===== config.mk =====
export PLATFORM = asap7
export DESIGN_NAME = oneshot_stop_ctrl
export DESIGN_NICKNAME = d
export VERILOG_FILES = /design/src/rtl/oneshot_ctrl_pkg.sv /design/src/rtl/stop_down_cnt.sv /design/src/rtl/oneshot_stop_ctrl.sv
export SDC_FILE = /design/constraint.sdc
export NUM_CORES = 1
export LEC_CHECK = 0
export ABC_CLOCK_PERIOD_IN_PS = 221
export BUFFER_PORTS_ARGS = -buffer_cell BUFx4_ASAP7_75t_R
export CAP_MARGIN = 15
export CORE_MARGIN = 1
export CORE_UTILIZATION = 48
export CORNER = TC
export DETAILED_ROUTE_END_ITERATION = 10
export PLACE_DENSITY = 0.87
export SLEW_MARGIN = 0
export SYNTH_ARGS = -nofsm -noshare
export SYNTH_HDL_FRONTEND = slang
export SYNTH_SLANG_ARGS = --single-unit

===== constraint.sdc =====
# times in ps, capacitances in fF
create_clock -name clk -period 221 [get_ports clk]
set_input_delay 44.2 -clock clk [delete_from_list [all_inputs] [get_ports clk]]
set_output_delay 44.2 -clock clk [all_outputs]
set_load 2 [all_outputs]

===== src/rtl/oneshot_ctrl_pkg.sv =====
// oneshot_ctrl_pkg: shared FSM state encoding and default widths for the
// one-shot stop controller.
// Latency: n/a (declarations only). Backpressure: n/a.
// Contents: state_t (IDLE/DEAD/GUARD, 2-bit), DEF_DT_W, DEF_GT_W, DEF_CNT_W.
package oneshot_ctrl_pkg;

  typedef enum logic [1:0] {
    IDLE  = 2'd0,
    DEAD  = 2'd1,
    GUARD = 2'd2
  } state_t;

  localparam int DEF_DT_W  = 8;
  localparam int DEF_GT_W  = 4;
  localparam int DEF_CNT_W = 16;

endpackage


===== src/rtl/stop_down_cnt.sv =====
// stop_down_cnt: loadable down-counter with last (cnt==1) and zero flags.
// Latency: load/dec/clr take effect on the next rising edge; flags are combinational from cnt.
// Backpressure: none; dec is ignored once the count reaches zero.
// Ports: clk, rst (sync, active-high), clr (sync clear), load/load_val,
//        dec (decrement enable), cnt (current value), last, zero.
module stop_down_cnt #(
  parameter int W = 8
) (
  input  logic         clk,
  input  logic         rst,
  input  logic         clr,
  input  logic         load,
  input  logic [W-1:0] load_val,
  input  logic         dec,
  output logic [W-1:0] cnt,
  output logic         last,
  output logic         zero
);

  always_ff @(posedge clk) begin
    if (rst || clr) begin
      cnt <= '0;
    end else if (load) begin
      cnt <= load_val;
    end else if (dec && (cnt != '0)) begin
      cnt <= cnt - W'(1);
    end
  end

  assign last = (cnt == W'(1));
  assign zero = (cnt == '0);

endmodule


===== src/rtl/oneshot_stop_ctrl.sv =====
// oneshot_stop_ctrl: sequences the shared trig_stop line for the layer one-shot arrays.
// Latency: trig in cycle N -> trig_acc and trig_stop in cycle N+1; stop lasts max(dead_time,1) clocks,
// then a guard_time re-arm window. Backpressure: triggers outside IDLE are dropped, never queued.
// Ports: clk, rst (sync active-high), en, trig, inhibit, dead_time, guard_time -> trig_stop,
//        trig_acc, busy; stop_cnt/cnt_clr form the accepted-stop counter, built only when
//        ONESHOT_STOP_CNT_EN is defined (otherwise stop_cnt is tied to 0).
module oneshot_stop_ctrl
  import oneshot_ctrl_pkg::*;
#(
  parameter int DT_W  = DEF_DT_W,
  parameter int GT_W  = DEF_GT_W,
  parameter int CNT_W = DEF_CNT_W
) (
  input  logic             clk,
  input  logic             rst,
  input  logic             en,
  input  logic             trig,
  input  logic             inhibit,
  input  logic [DT_W-1:0]  dead_time,
  input  logic [GT_W-1:0]  guard_time,
  output logic             trig_stop,
  output logic             trig_acc,
  output logic             busy,
  output logic [CNT_W-1:0] stop_cnt,
  input  logic             cnt_clr
);

  state_t state, state_nxt;
  logic   trig_stop_nxt, trig_acc_nxt;
  logic   cnt_abort, d_load, d_dec, g_load, g_dec;
  logic   d_last, g_last, g_zero;
  logic   d_unused_zero;
  logic [DT_W-1:0] dcnt;
  logic [GT_W-1:0] gcnt;
  logic [DT_W-1:0] dead_load;

  // A zero dead time still gives one stop cycle.
  assign dead_load = (dead_time == '0) ? DT_W'(1) : dead_time;

  // The guard counter is loaded at acceptance and simply holds during DEAD,
  // so it doubles as the latched guard_time.
  stop_down_cnt #(.W(DT_W)) u_dead_cnt (
    .clk      (clk),
    .rst      (rst),
    .clr      (cnt_abort),
    .load     (d_load),
    .load_val (dead_load),
    .dec      (d_dec),
    .cnt      (dcnt),
    .last     (d_last),
    .zero     (d_unused_zero)
  );

  stop_down_cnt #(.W(GT_W)) u_guard_cnt (
    .clk      (clk),
    .rst      (rst),
    .clr      (cnt_abort),
    .load     (g_load),
    .load_val (guard_time),
    .dec      (g_dec),
    .cnt      (gcnt),
    .last     (g_last),
    .zero     (g_zero)
  );

  always_ff @(posedge clk) begin
    if (rst) begin
      state     <= IDLE;
      trig_stop <= 1'b1;
      trig_acc  <= 1'b0;
      busy      <= 1'b0;
    end else begin
      state     <= state_nxt;
      trig_stop <= trig_stop_nxt;
      trig_acc  <= trig_acc_nxt;
      busy      <= (state_nxt != IDLE);
    end
  end

  always_comb begin
    state_nxt     = state;
    trig_stop_nxt = inhibit | ~en;
    trig_acc_nxt  = 1'b0;
    cnt_abort     = 1'b0;
    d_load        = 1'b0;
    d_dec         = 1'b0;
    g_load        = 1'b0;
    g_dec         = 1'b0;
    if (!en) begin
      // Disable aborts any window from any state.
      state_nxt     = IDLE;
      cnt_abort     = 1'b1;
      trig_stop_nxt = 1'b1;
    end else begin
      case (state)
        IDLE: begin
          if (trig && !inhibit) begin
            state_nxt     = DEAD;
            trig_acc_nxt  = 1'b1;
            trig_stop_nxt = 1'b1;
            d_load        = 1'b1;
            g_load        = 1'b1;
          end
        end
        DEAD: begin
          d_dec         = 1'b1;
          trig_stop_nxt = 1'b1;
          if (d_last) begin
            // Stop drops on the first cycle after the dead window.
            state_nxt     = g_zero ? IDLE : GUARD;
            trig_stop_nxt = inhibit;
          end
        end
        GUARD: begin
          g_dec = 1'b1;
          if (g_last) begin
            state_nxt = IDLE;
          end
        end
        default: begin
          state_nxt     = IDLE;
          trig_stop_nxt = 1'b1;
        end
      endcase
    end
  end

`ifdef ONESHOT_STOP_CNT_EN
  logic [CNT_W-1:0] stop_cnt_q;

  // Clear wins over a coincident increment; the count saturates at all-ones.
  always_ff @(posedge clk) begin
    if (rst || cnt_clr) begin
      stop_cnt_q <= '0;
    end else if (trig_acc && (stop_cnt_q != '1)) begin
      stop_cnt_q <= stop_cnt_q + CNT_W'(1);
    end
  end

  assign stop_cnt = stop_cnt_q;
`else
  logic unused_cnt_clr;
  assign unused_cnt_clr = cnt_clr;
  assign stop_cnt       = '0;
`endif

endmodule

======== After elaboration in Yosys (flattened, before gate mapping) ========
Index checks and enable logic that the tools add are counted.
word-level totals
  input bits .............................. 18
  logic and storage cells ................. 50
  bits in registers ....................... 17
  output and inout bits ................... 19
cells by class
  reduce and logical (&&, ||, !) cells .... 14
  add/sub/neg operators ................... 2
  equality and inequality tests ........... 4
  muxes and demuxes ....................... 22
  bitwise gates (word level) .............. 2
operators with widths
  cell                                                 number
  two-way mux 8 bit                                    3
  two-way mux 1 bit                                    10
  two-way mux 2 bit                                    5
  equality test 8 x 1 -> 1 bit, second input constant  1
  logical NOT 8 bit                                    1
  two-way mux 4 bit                                    2
  nonzero test 8 bit                                   1
  subtractor 8 x 1 -> 8 bit, second input constant     1
  case mux 2 bit (3 select lines)                      1
  nonzero test 2 bit                                   3
  equality test 4 x 1 -> 1 bit, second input constant  1
  logical NOT 4 bit                                    1
  nonzero test 4 bit                                   1
  subtractor 4 x 1 -> 4 bit, second input constant     1
  logical AND 1 bit                                    3
  case mux 1 bit (3 select lines)                      1
  equality test 2 x 1 -> 1 bit, second input constant  1
  equality test 2 bit, second input constant           1
  logical NOT 2 bit                                    1
  OR reduction 2 bit                                   1
  logical NOT 1 bit                                    1
  logical OR 1 bit                                     1
  inverter 1 bit                                       1
  OR 1 bit                                             1

======== Longest topological paths before layout ========
Gate-level depths: netlist (run 1).
  depth after elaboration ................. 6
  depth in mapped cells ................... 7
  depth with buffers taken out ............ 4

======== Modules after synthesis ========
A second synthesis (run 1) with hierarchy kept.
unflattened totals
  cells, all modules ...................... 149
  area total of the unflattened synthesis .. 17.102 sq um
by module, submodules not included
  module                       sequential area each (sq um)  area each (sq um)  instances  cells each
  stop_down_cnt (u_dead_cnt)   2.333                         8.077              1          66
  oneshot_stop_ctrl            1.458                         5.220              1          52
  stop_down_cnt (u_guard_cnt)  1.166                         3.805              1          31

======== Worst setup path after synthesis (run 1) ========
Ideal clock, no wire load.
  path type ............................... reg-to-reg
  from .................................... reg u_dead_cnt.cnt[2]
  to ...................................... reg u_dead_cnt.cnt[6]
  stages on the path, launching flop included .. 5
  path buffers ............................ 0
  library setup time ...................... 20.3 ps
  clock period less this slack ............ 235.7 ps
  slack ................................... -14.7 ps
  data arrival time ....................... 215.4 ps
  path through ............................ DFFHQNx1 AND4x2 AND4x1 AND5x1 AO221x2
on the way
  longest elaborated chain between the ends .. 3
  elaborated cells on any way between the ends .. 6
  classes of those cells .................. add/sub: 1; mux: 2; reduce/logical: 3
ends and longest elaborated chain
  element                                                          line                                      source
  from (decl)                                                      stop_down_cnt.sv:15                       output logic [W-1:0] cnt,
  from (signal assigned)                                           stop_down_cnt.sv:24                       cnt <= load_val;
  from (signal assigned)                                           stop_down_cnt.sv:26                       cnt <= cnt - W'(1);
  subtractor 8 x 1 -> 8 bit or nonzero test 8 bit (tied branches)  stop_down_cnt.sv:26, stop_down_cnt.sv:25
  two-way mux 8 bit or logical AND 1 bit (tied branches)           stop_down_cnt.sv:25                       end else if (dec && (cnt != '0)) begin
  two-way mux 8 bit or nonzero test 2 bit (tied branches)          -
Several ways; a longest one is shown, not always the timed one. The select of a mux whose other input is x is not followed.
A chain may end at the register's enable or synchronous reset.

======== Final worst setup path (run 1) ========
  from .................................... reg state[0]
  to ...................................... reg u_guard_cnt.cnt[0]
on the way
  longest elaborated chain between the ends .. 5
  elaborated cells on any way between the ends .. 9
  classes of those cells .................. eq/ne: 1; mux: 5; reduce/logical: 3
ends and longest elaborated chain
  element                       line                     source
  from (decl)                   oneshot_stop_ctrl.sv:28  state_t state, state_nxt;
  from (signal assigned)        oneshot_stop_ctrl.sv:73  state <= state_nxt;
  equality test 2 bit           oneshot_stop_ctrl.sv:95  case (state)
  two-way mux 1 bit             oneshot_stop_ctrl.sv:95
  two-way mux 1 bit             oneshot_stop_ctrl.sv:89  if (!en) begin
  logical AND 1 bit             stop_down_cnt.sv:25
  nonzero test 2 bit (no line)  -
  to (signal assigned)          stop_down_cnt.sv:24
  to (signal assigned)          stop_down_cnt.sv:26
  to (decl)                     stop_down_cnt.sv:15
Several ways; a longest one is shown, not always the timed one.

==> summary.txt, run 1 <==
Finish
  – Area of the multi-input gates: 11.2 um^2
  – Share of post-route cells with drive strength above 1: 44.4%
  – Layout filler cell count: approximately 190
  – N_diodes: 0
  – Commonest non-fill, non-tap cell in the layout: BUFx3
  – Final instance area: between 20 and 25 um^2
  – Final non-filler cell total: 249
  – Register area: 4.96 um^2
  – Post-layout util: 66.9%
  – Top library cells by usage in the layout, fill and taps aside: BUFx3 (25), INVx1 (20), BUFx4 (19)
  – # nets final: 224
  – Syn-to-layout area delta: 32.4%

Clock network
  – TritonCTS Sinks: 17
  – CTS tree: built
  – Root buf cell: BUFx2
  – Reg clk slew, reported paths: 30 ps
  – Worst skew pair latency: about 45 ps
  – Htree depth: 1
  – CTS Buf Count: 3
  – CTS Buffer Depth: 2
  – CTS Hold Bufs: 0

Timing
  – Slew Viols, Final: 0
  – WHS: ~33 ps
  – Post-route minimum period: 229 ps
  – Tcrit/Tclk final: 104%
  – Setup tns final: -19.4 ps
  – Normalized max-slew margin: 73.8%
  – F_max: 4360 MHz
  – Measured slew at the worst slew-check pin: 84.0 ps
  – # setup viols final: 5
  – Fin. Hold Viols: 0
  – RSZ-0062 raised after global routing: yes
  – Clk_skew: about 3.5 ps
  – Worst setup margin: -8.22 ps

Synth
  – Sequential-to-total area share from yosys stat: 26.8%
  – Average instance area after synthesis: 0.116 um^2
  – Synth Register Bits: 17
  – Distinct cells, synth: 34
  – Post-Synthesis Cells: between 150 and 200
  – Synthesized area: between 15 and 20 um^2
  – Ys Warns: 1

Worst setup path
  – Arr. time, crit path: between 200 and 300 ps
  – Crit path max-delay family: flip-flops
  – Max incr delay on CP: 59 ps
  – CP max-delay cell: DFFHQNx1
  – Critical path required time: 256 ps
  – Reg2reg end: u_guard_cnt.cnt[0]
  – Bufs and invs on worst path: 3
  – Crit path depth: 6
  – CP Capture Type: flip-flop
  – Worst Reg-to-Reg Cells: 6
  – Worst r2r src: state[0]
  – Critical Path Start Type: flip-flop
  – Cell Chain, Critical Path: BUFx3, INVx3, BUFx6f, OR4x2, XNOR2x2, OA211x2
  – Crit Path Class: reg -> reg
  – FF-to-FF setup slack: -8 ps
  – Crit Path Max Fanout: 5

Die
  – CORE AREA: roughly 37 um^2
  – Top-level I/O count: 37
  – FP Rows: 22
  – Die X: between 8 and 9 um
  – Initial Util: 50.5%
  – Die area: just under 70 um^2
  – Die height: 8.20 um

Min path
  – Hold-critical path endpoint: state[0]
  – Min-delay worst type: in -> reg
  – Hold Path Depth: 3
  – Hold_sp: rst

Global route
  – Largest net degree at the start of global routing: 22
  – GRT Overall Usage: slightly above 8%
  – Global-route wire length before repair: 706 um
  – Grt ovf: 0
  – Vias in the first global route: ~1.6k

Power and ir drop
  – Lkg Pwr: roughly 0.025 uW
  – Peak VDD IR: 3430 uV
  – Pwr/cell area: roughly 8300 nW/um^2

Detailed routing
  – Via density: around 6.7
  – Drt drc: 0
  – Drt first pass iters: 4
  – WL final: 443 um
  – Routed vias: 1670
  – Wire length per cell: 1.78 um
  – Post-DRT Antenna Nets: 0
  – DR iter-0 viols: 36

Place
  – Area of placed instances: 23.2 um^2
  – Count of input and output buffers: 19
  – DP HPWL: about 330 um
  – Cell Count Post-Placement: 240
  – Routability cong.: 0.508

Status
  – Failing checks: negative setup slack
  – Outcome: complete, but fails checks

Job
  – Number of max-cap violations: 0
-- stage by stage --
| step | power [uW] | worst slack (ps) |
|---|---|---|
| final | 203 | -8.22 |
| after global routing | 208 | -12.0 |
| after CTS | 199 | -7.33 |
| after detailed placement | 153 | -30.8 |
| after global placement | 151 | -28.5 |
| after floorplan | 139 | -11.6 |
-- worst max path at each step --
stage,to,startpoint
floorplan,u_dead_cnt.cnt[6],u_dead_cnt.cnt[2]
global placement,u_dead_cnt.cnt[4],trig
detailed placement,u_dead_cnt.cnt[6],en
CTS,u_guard_cnt.cnt[0],state[0]
global route,u_guard_cnt.cnt[0],state[0]
finish,u_guard_cnt.cnt[0],state[0]
-- worst register-to-register path: stages, from the launching register on --
cell	delay, ps
DFFHQNx1	59
BUFx3	25
INVx3	9
BUFx6f	18
OR4x2	49
XNOR2x2	34
OA211x2	25
-- layout make-up --
type	instances	area share (%)
inverter	23	4.47
clock buffer	4	1.19
timing repair buffer	50	20.3
tie	16	2.86
sequential	17	20.3
tap	44	5.24
multi-input combinational	95	45.6
-- registers in the layout, summed over array words and instances, names as in the netlist --
name and cells:
busy 1, trig_stop 1, u_guard_cnt.cnt 4, trig_acc 1
state 2, u_dead_cnt.cnt 8
-- what timing repair did --
| action | in CTS | in global routing |
|---|---|---|
| setup buffers | 2 | 2 |
| resized for setup | 7 | 4 |
| cloned | 0 | 1 |
| setup endpoints to repair | 13 | 13 |
| pin swaps | 7 | 6 |
-- cells in the mapped netlist (all sizes together) --
cell type | n | area share (%)
OA211 | 3 | 1.9
AO32 | 3 | 1.9
NAND3 | 1 | 0.87
OAI22 | 1 | 0.79
AO221 | 6 | 4.8
OR3 | 2 | 1.0
OR4 | 6 | 3.4
AND2 | 6 | 2.8
AO211 | 1 | 1.3
DFFHQN | 17 | 27
AND3 | 17 | 8.1
OAI21 | 1 | 0.63
NAND2 | 10 | 5.1
AO21 | 2 | 0.95
AO31 | 1 | 1.3
OA21 | 4 | 2.2
OR2 | 3 | 1.4
AOI21 | 2 | 1.3
AND5 | 6 | 3.8
AOI211 | 3 | 2.8
BUF | 24 | 11
INV | 23 | 5.8
AND4 | 14 | 8.0
XNOR2 | 2 | 1.7
TIELO | 1 | 0.24
-- power by group --
| part | switching (uW) | internal [uW] |
|---|---|---|
| clock | 29.5 | 18.5 |
| combinational | 30.9 | 29.9 |
| sequential | 1.02 | 93.1 |
-- per-layer routing --
metal | share of wire (%) | wire length [um] | GRT usage, % | vias up
M1 | - | - | - | 637
M2 | 36 | 158 | 16.5 | 908
M3 | 51 | 225 | 17.6 | 108
M4 | 10 | 46 | 2.95 | 17
M5 | 2.7 | 12 | 1.93 | 0
M6 | 0 | 0 | 0 | 0
M7 | 0 | 0 | 0 | -
-- logic make-up (layout without fill, tap and decap cells) --
family / count (synthesis) / in the layout / synth area share (%)
buffers and inverters: 47 / 77 / 17.0
XOR/XNOR: 2 / 2 / 1.74
AND/OR/NAND/NOR: 65 / 66 / 34.4
flip-flops: 17 / 17 / 26.8
AO/OA/AOI/OAI: 27 / 27 / 19.8
other: 1 / 16 / 0.237
No activity file was read; power rests on OpenSTA's default activity.
==> run 2, diff against run 1 <==
--- a/config.mk
+++ b/config.mk
@@ -5,11 +5,11 @@
 export SDC_FILE = /design/constraint.sdc
 export NUM_CORES = 1
 export LEC_CHECK = 0
-export ABC_CLOCK_PERIOD_IN_PS = 221
+export ABC_CLOCK_PERIOD_IN_PS = 260
 export BUFFER_PORTS_ARGS = -buffer_cell BUFx4_ASAP7_75t_R
 export CAP_MARGIN = 15
 export CORE_MARGIN = 1
-export CORE_UTILIZATION = 48
+export CORE_UTILIZATION = 50
 export CORNER = TC
 export DETAILED_ROUTE_END_ITERATION = 10
 export PLACE_DENSITY = 0.87
==> constraint.sdc (replaced) <==
# times in ps, capacitances in fF
create_clock -name clk -period 260 [get_ports clk]
set_input_delay 52 -clock clk [delete_from_list [all_inputs] [get_ports clk]]
set_output_delay 52 -clock clk [all_outputs]
set_load 2 [all_outputs]
==> run 2 against run 1 <==
Net effect:
- the flow now finishes without violations
- cell count fell by 7.2%
- global-route usage fell by 0.32 points
- fmax fell by 4.2%
- sequential power fell by 15%
- setup slack improved by 29 ps
- register-to-register slack improved by 29 ps
- first-iteration DRC count rose by 58%
- sequential cell count did not move
- clock skew rose by 0.38 ps
- cell area fell by 11%
- critical endpoint is now u_dead_cnt.cnt[7]
- largest cell class unchanged
- highest routed layer unchanged
==> summary.txt, run 2 (synthesized netlist as in run 1, its figures left out) <==
Timing
  – Tcrit/Tclk final: 92.1% (-12 points)
  – Normalized max-slew margin: 70.7% (-3.0 points)
  – RSZ-0062 raised after global routing: no
  – Slew Viols, Final: 0 (unchanged)
  – Measured slew at the worst slew-check pin: 93.6 ps (+9.64 ps)
  – # setup viols final: 0 (-5)
  – Worst setup margin: 20.6 ps (+28.9 ps)
  – Post-route minimum period: 239 ps (+10.1 ps)
  – Setup tns final: 0 ps (+19.4 ps)
  – Fin. Hold Viols: 0 (unchanged)
  – F_max: 4180 MHz (-4.2%)
  – WHS: 26.5 ps (-6.00 ps)
  – Clk_skew: 3.89 ps (+0.380 ps)

Clock network
  – Quantity of gates resized following cts: 0 (-7)
  – Postcts setup bufs: 0 (-2)
  – Root buf cell: BUFx2
  – TritonCTS Sinks: 17 (unchanged)
  – Worst skew pair latency: 46 ps (about the same)
  – CTS tree: built
  – Htree depth: 1 (unchanged)
  – CTS Buf Count: 3 (unchanged)
  – CTS Hold Bufs: 0 (unchanged)
  – Reg clk slew, reported paths: 30 ps (about the same)
  – CTS Buffer Depth: 2 (unchanged)

Worst setup path
  – FF-to-FF setup slack: 21 ps (+29 ps)
  – CP Capture Type: flip-flop
  – CP max-delay cell: DFFHQNx1
  – Bufs and invs on worst path: 1 (-2)
  – Reg2reg end: u_dead_cnt.cnt[7]
  – Crit path max-delay family: simple AND/OR/NAND/NOR gates
  – Max incr delay on CP: 69 ps (+10 ps)
  – Critical Path Start Type: flip-flop
  – Worst Reg-to-Reg Cells: 4 (-2)
  – Worst Setup SP: state[0]
  – Crit path depth: 4 (-2)
  – Critical path required time: 294 ps (+38 ps)
  – CP endpoint: u_dead_cnt.cnt[7]
  – Cell Chain, Critical Path: INVx1, AND3x1, AO221x1, AND4x1
  – Worst r2r src: state[0]
  – Crit Path Class: reg -> reg
  – Arr. time, crit path: 273 ps (+10 ps)
  – Crit Path Max Fanout: 9 (+4)

Power and ir drop
  – Switching Share: 30.3% (about the same)
  – Switching power: 49.4 uW (-20%)
  – Logic pwr share: 25.6% (-4.4 points)
  – Peak VDD IR: 2130 uV (-38%)
  – Pwr/cell area: 7470 nW/um^2 (-10%)
  – Lkg Pwr: 0.0204 uW (-17%)
  – Internal power: 114 uW (-20%)
  – Sequential share of power: 49.3% (+2.9 points)
  – Clock share of power: 25.2% (+1.6 points)
  – Final Total Pwr: 163 uW (-20%)

Finish
  – Top library cells by usage in the layout, fill and taps aside: INVx1 (21), BUFx4 (19), AND3x1 (17), DFFHQNx1 (17), TIELOx1 (16)
  – Largest regs: u_dead_cnt.cnt: 8 flops, u_guard_cnt.cnt: 4 flops, state: 2 flops
  – # nets final: 206 (-8.0%)
  – Number of flip-flops in the largest register: 8 (unchanged)
  – N_diodes: 0 (unchanged)
  – Layout filler cell count: 202 (+5.8%)
  – Commonest non-fill, non-tap cell in the layout: INVx1
  – Syn-to-layout area delta: 18.3%
  – Post-layout util: 60.8% (-6.1 points)
  – Share of post-route cells with drive strength above 1: 35.3% (-9.1 points)
  – Largest Register: u_dead_cnt.cnt

Die
  – Initial Util: 51.4% (+0.90 points)
  – Die X: 8.08 um (-1.5%)
  – FP Rows: 22 (unchanged)
  – Top-level I/O count: 37 (unchanged)
  – CORE AREA: 35.9 um^2 (-1.8%)
  – Die height: 8.08 um (-1.5%)
  – Die area: 65.3 um^2 (-3.0%)

Detailed routing
  – Post-DRT Antenna Nets: 0 (unchanged)
  – Drt first pass iters: 4 (unchanged)
  – Wire length per cell: 1.71 um (-4.1%)
  – Drt drc: 0 (unchanged)
  – DR iter-0 viols: 57 (+58%)
  – Via density: 6.54 (-2.5%)
  – WL M4: 40 um (-13%)
  – WL M2: 136 um (-14%)
  – WL final: 394 um (-11%)
  – M3 WL: 205 um (-8.9%)
  – Routed vias: 1511 (-9.5%)

Place
  – Placement Setup Slack: 9.62 ps (+40.4 ps)
  – DP HPWL: 311 um (-5.6%)
  – Routability cong.: 0.495 (-2.5%)
  – Count of input and output buffers: 19 (unchanged)

Job
  – Number of max-cap violations: 0 (unchanged)

Min path
  – Min-delay worst type: in -> reg

Global route
  – Vias in the first global route: 1504 (-6.6%)
  – Largest net degree at the start of global routing: 18 (-18%)
  – Global-route wire length before repair: 653 um (-7.5%)
  – GRT Overall Usage: 7.73% (-0.32 points)
  – Grt ovf: 0 (unchanged)

Status
  – Outcome: completed
run 2: per-layer routing:
layer  up-vias  track usage, %  share of wire (%)
M7           -               0                  0
M6           0               0                  0
M5           0            2.25                3.0
M4          20            2.64                 10
M3         107            16.7                 52
M2         784            15.8                 35
M1         600               -                  -
run 2: worst min path at each step:
stage | startpoint | end | slack, ps | cells past startpoint
3_5_place_dp | rst | state[0] | 79 | 2
5_1_grt | rst | state[0] | 24 | 2
4_1_cts | rst | state[0] | 25 | 2
3_3_place_gp | u_guard_cnt.cnt[2] | u_guard_cnt.cnt[2] | 76 | 2
2_1_floorplan | rst | state[0] | 48 | 1
6_report | rst | state[0] | 27 | 2
run 2: area by class of cell:
type | count | area [um^2] | area share [%]
Inverter | 23 | 1.06 | 4.87
Timing Repair Buffer | 33 | 3.22 | 14.7
Tap cell | 44 | 1.28 | 5.87
Tie cell | 16 | 0.700 | 3.20
Multi-Input combinational cell | 94 | 10.3 | 47.3
Sequential cell | 17 | 4.96 | 22.7
Clock buffer | 4 | 0.292 | 1.33
run 2: power groups by stage:
stage | Sequential [uW] | Combinational [uW] | Clock (uW)
floorplan | 84.1 | 33.2 | 0
CTS | 80.4 | 41.3 | 41.1
detailed placement | 83.8 | 41.2 | 0
global route | 80.5 | 43.4 | 43.5
global placement | 83.8 | 40.2 | 0
finish | 80.4 | 41.7 | 41.1
run 2: through the flow:
stage / cells / cell area (um^2)
after floorplan: 174 / 19.1
after global placement: 227 / 21.6
after detailed placement: 227 / 21.6
after CTS: 231 / 21.9
after global routing: 231 / 21.9
final: 231 / 21.9
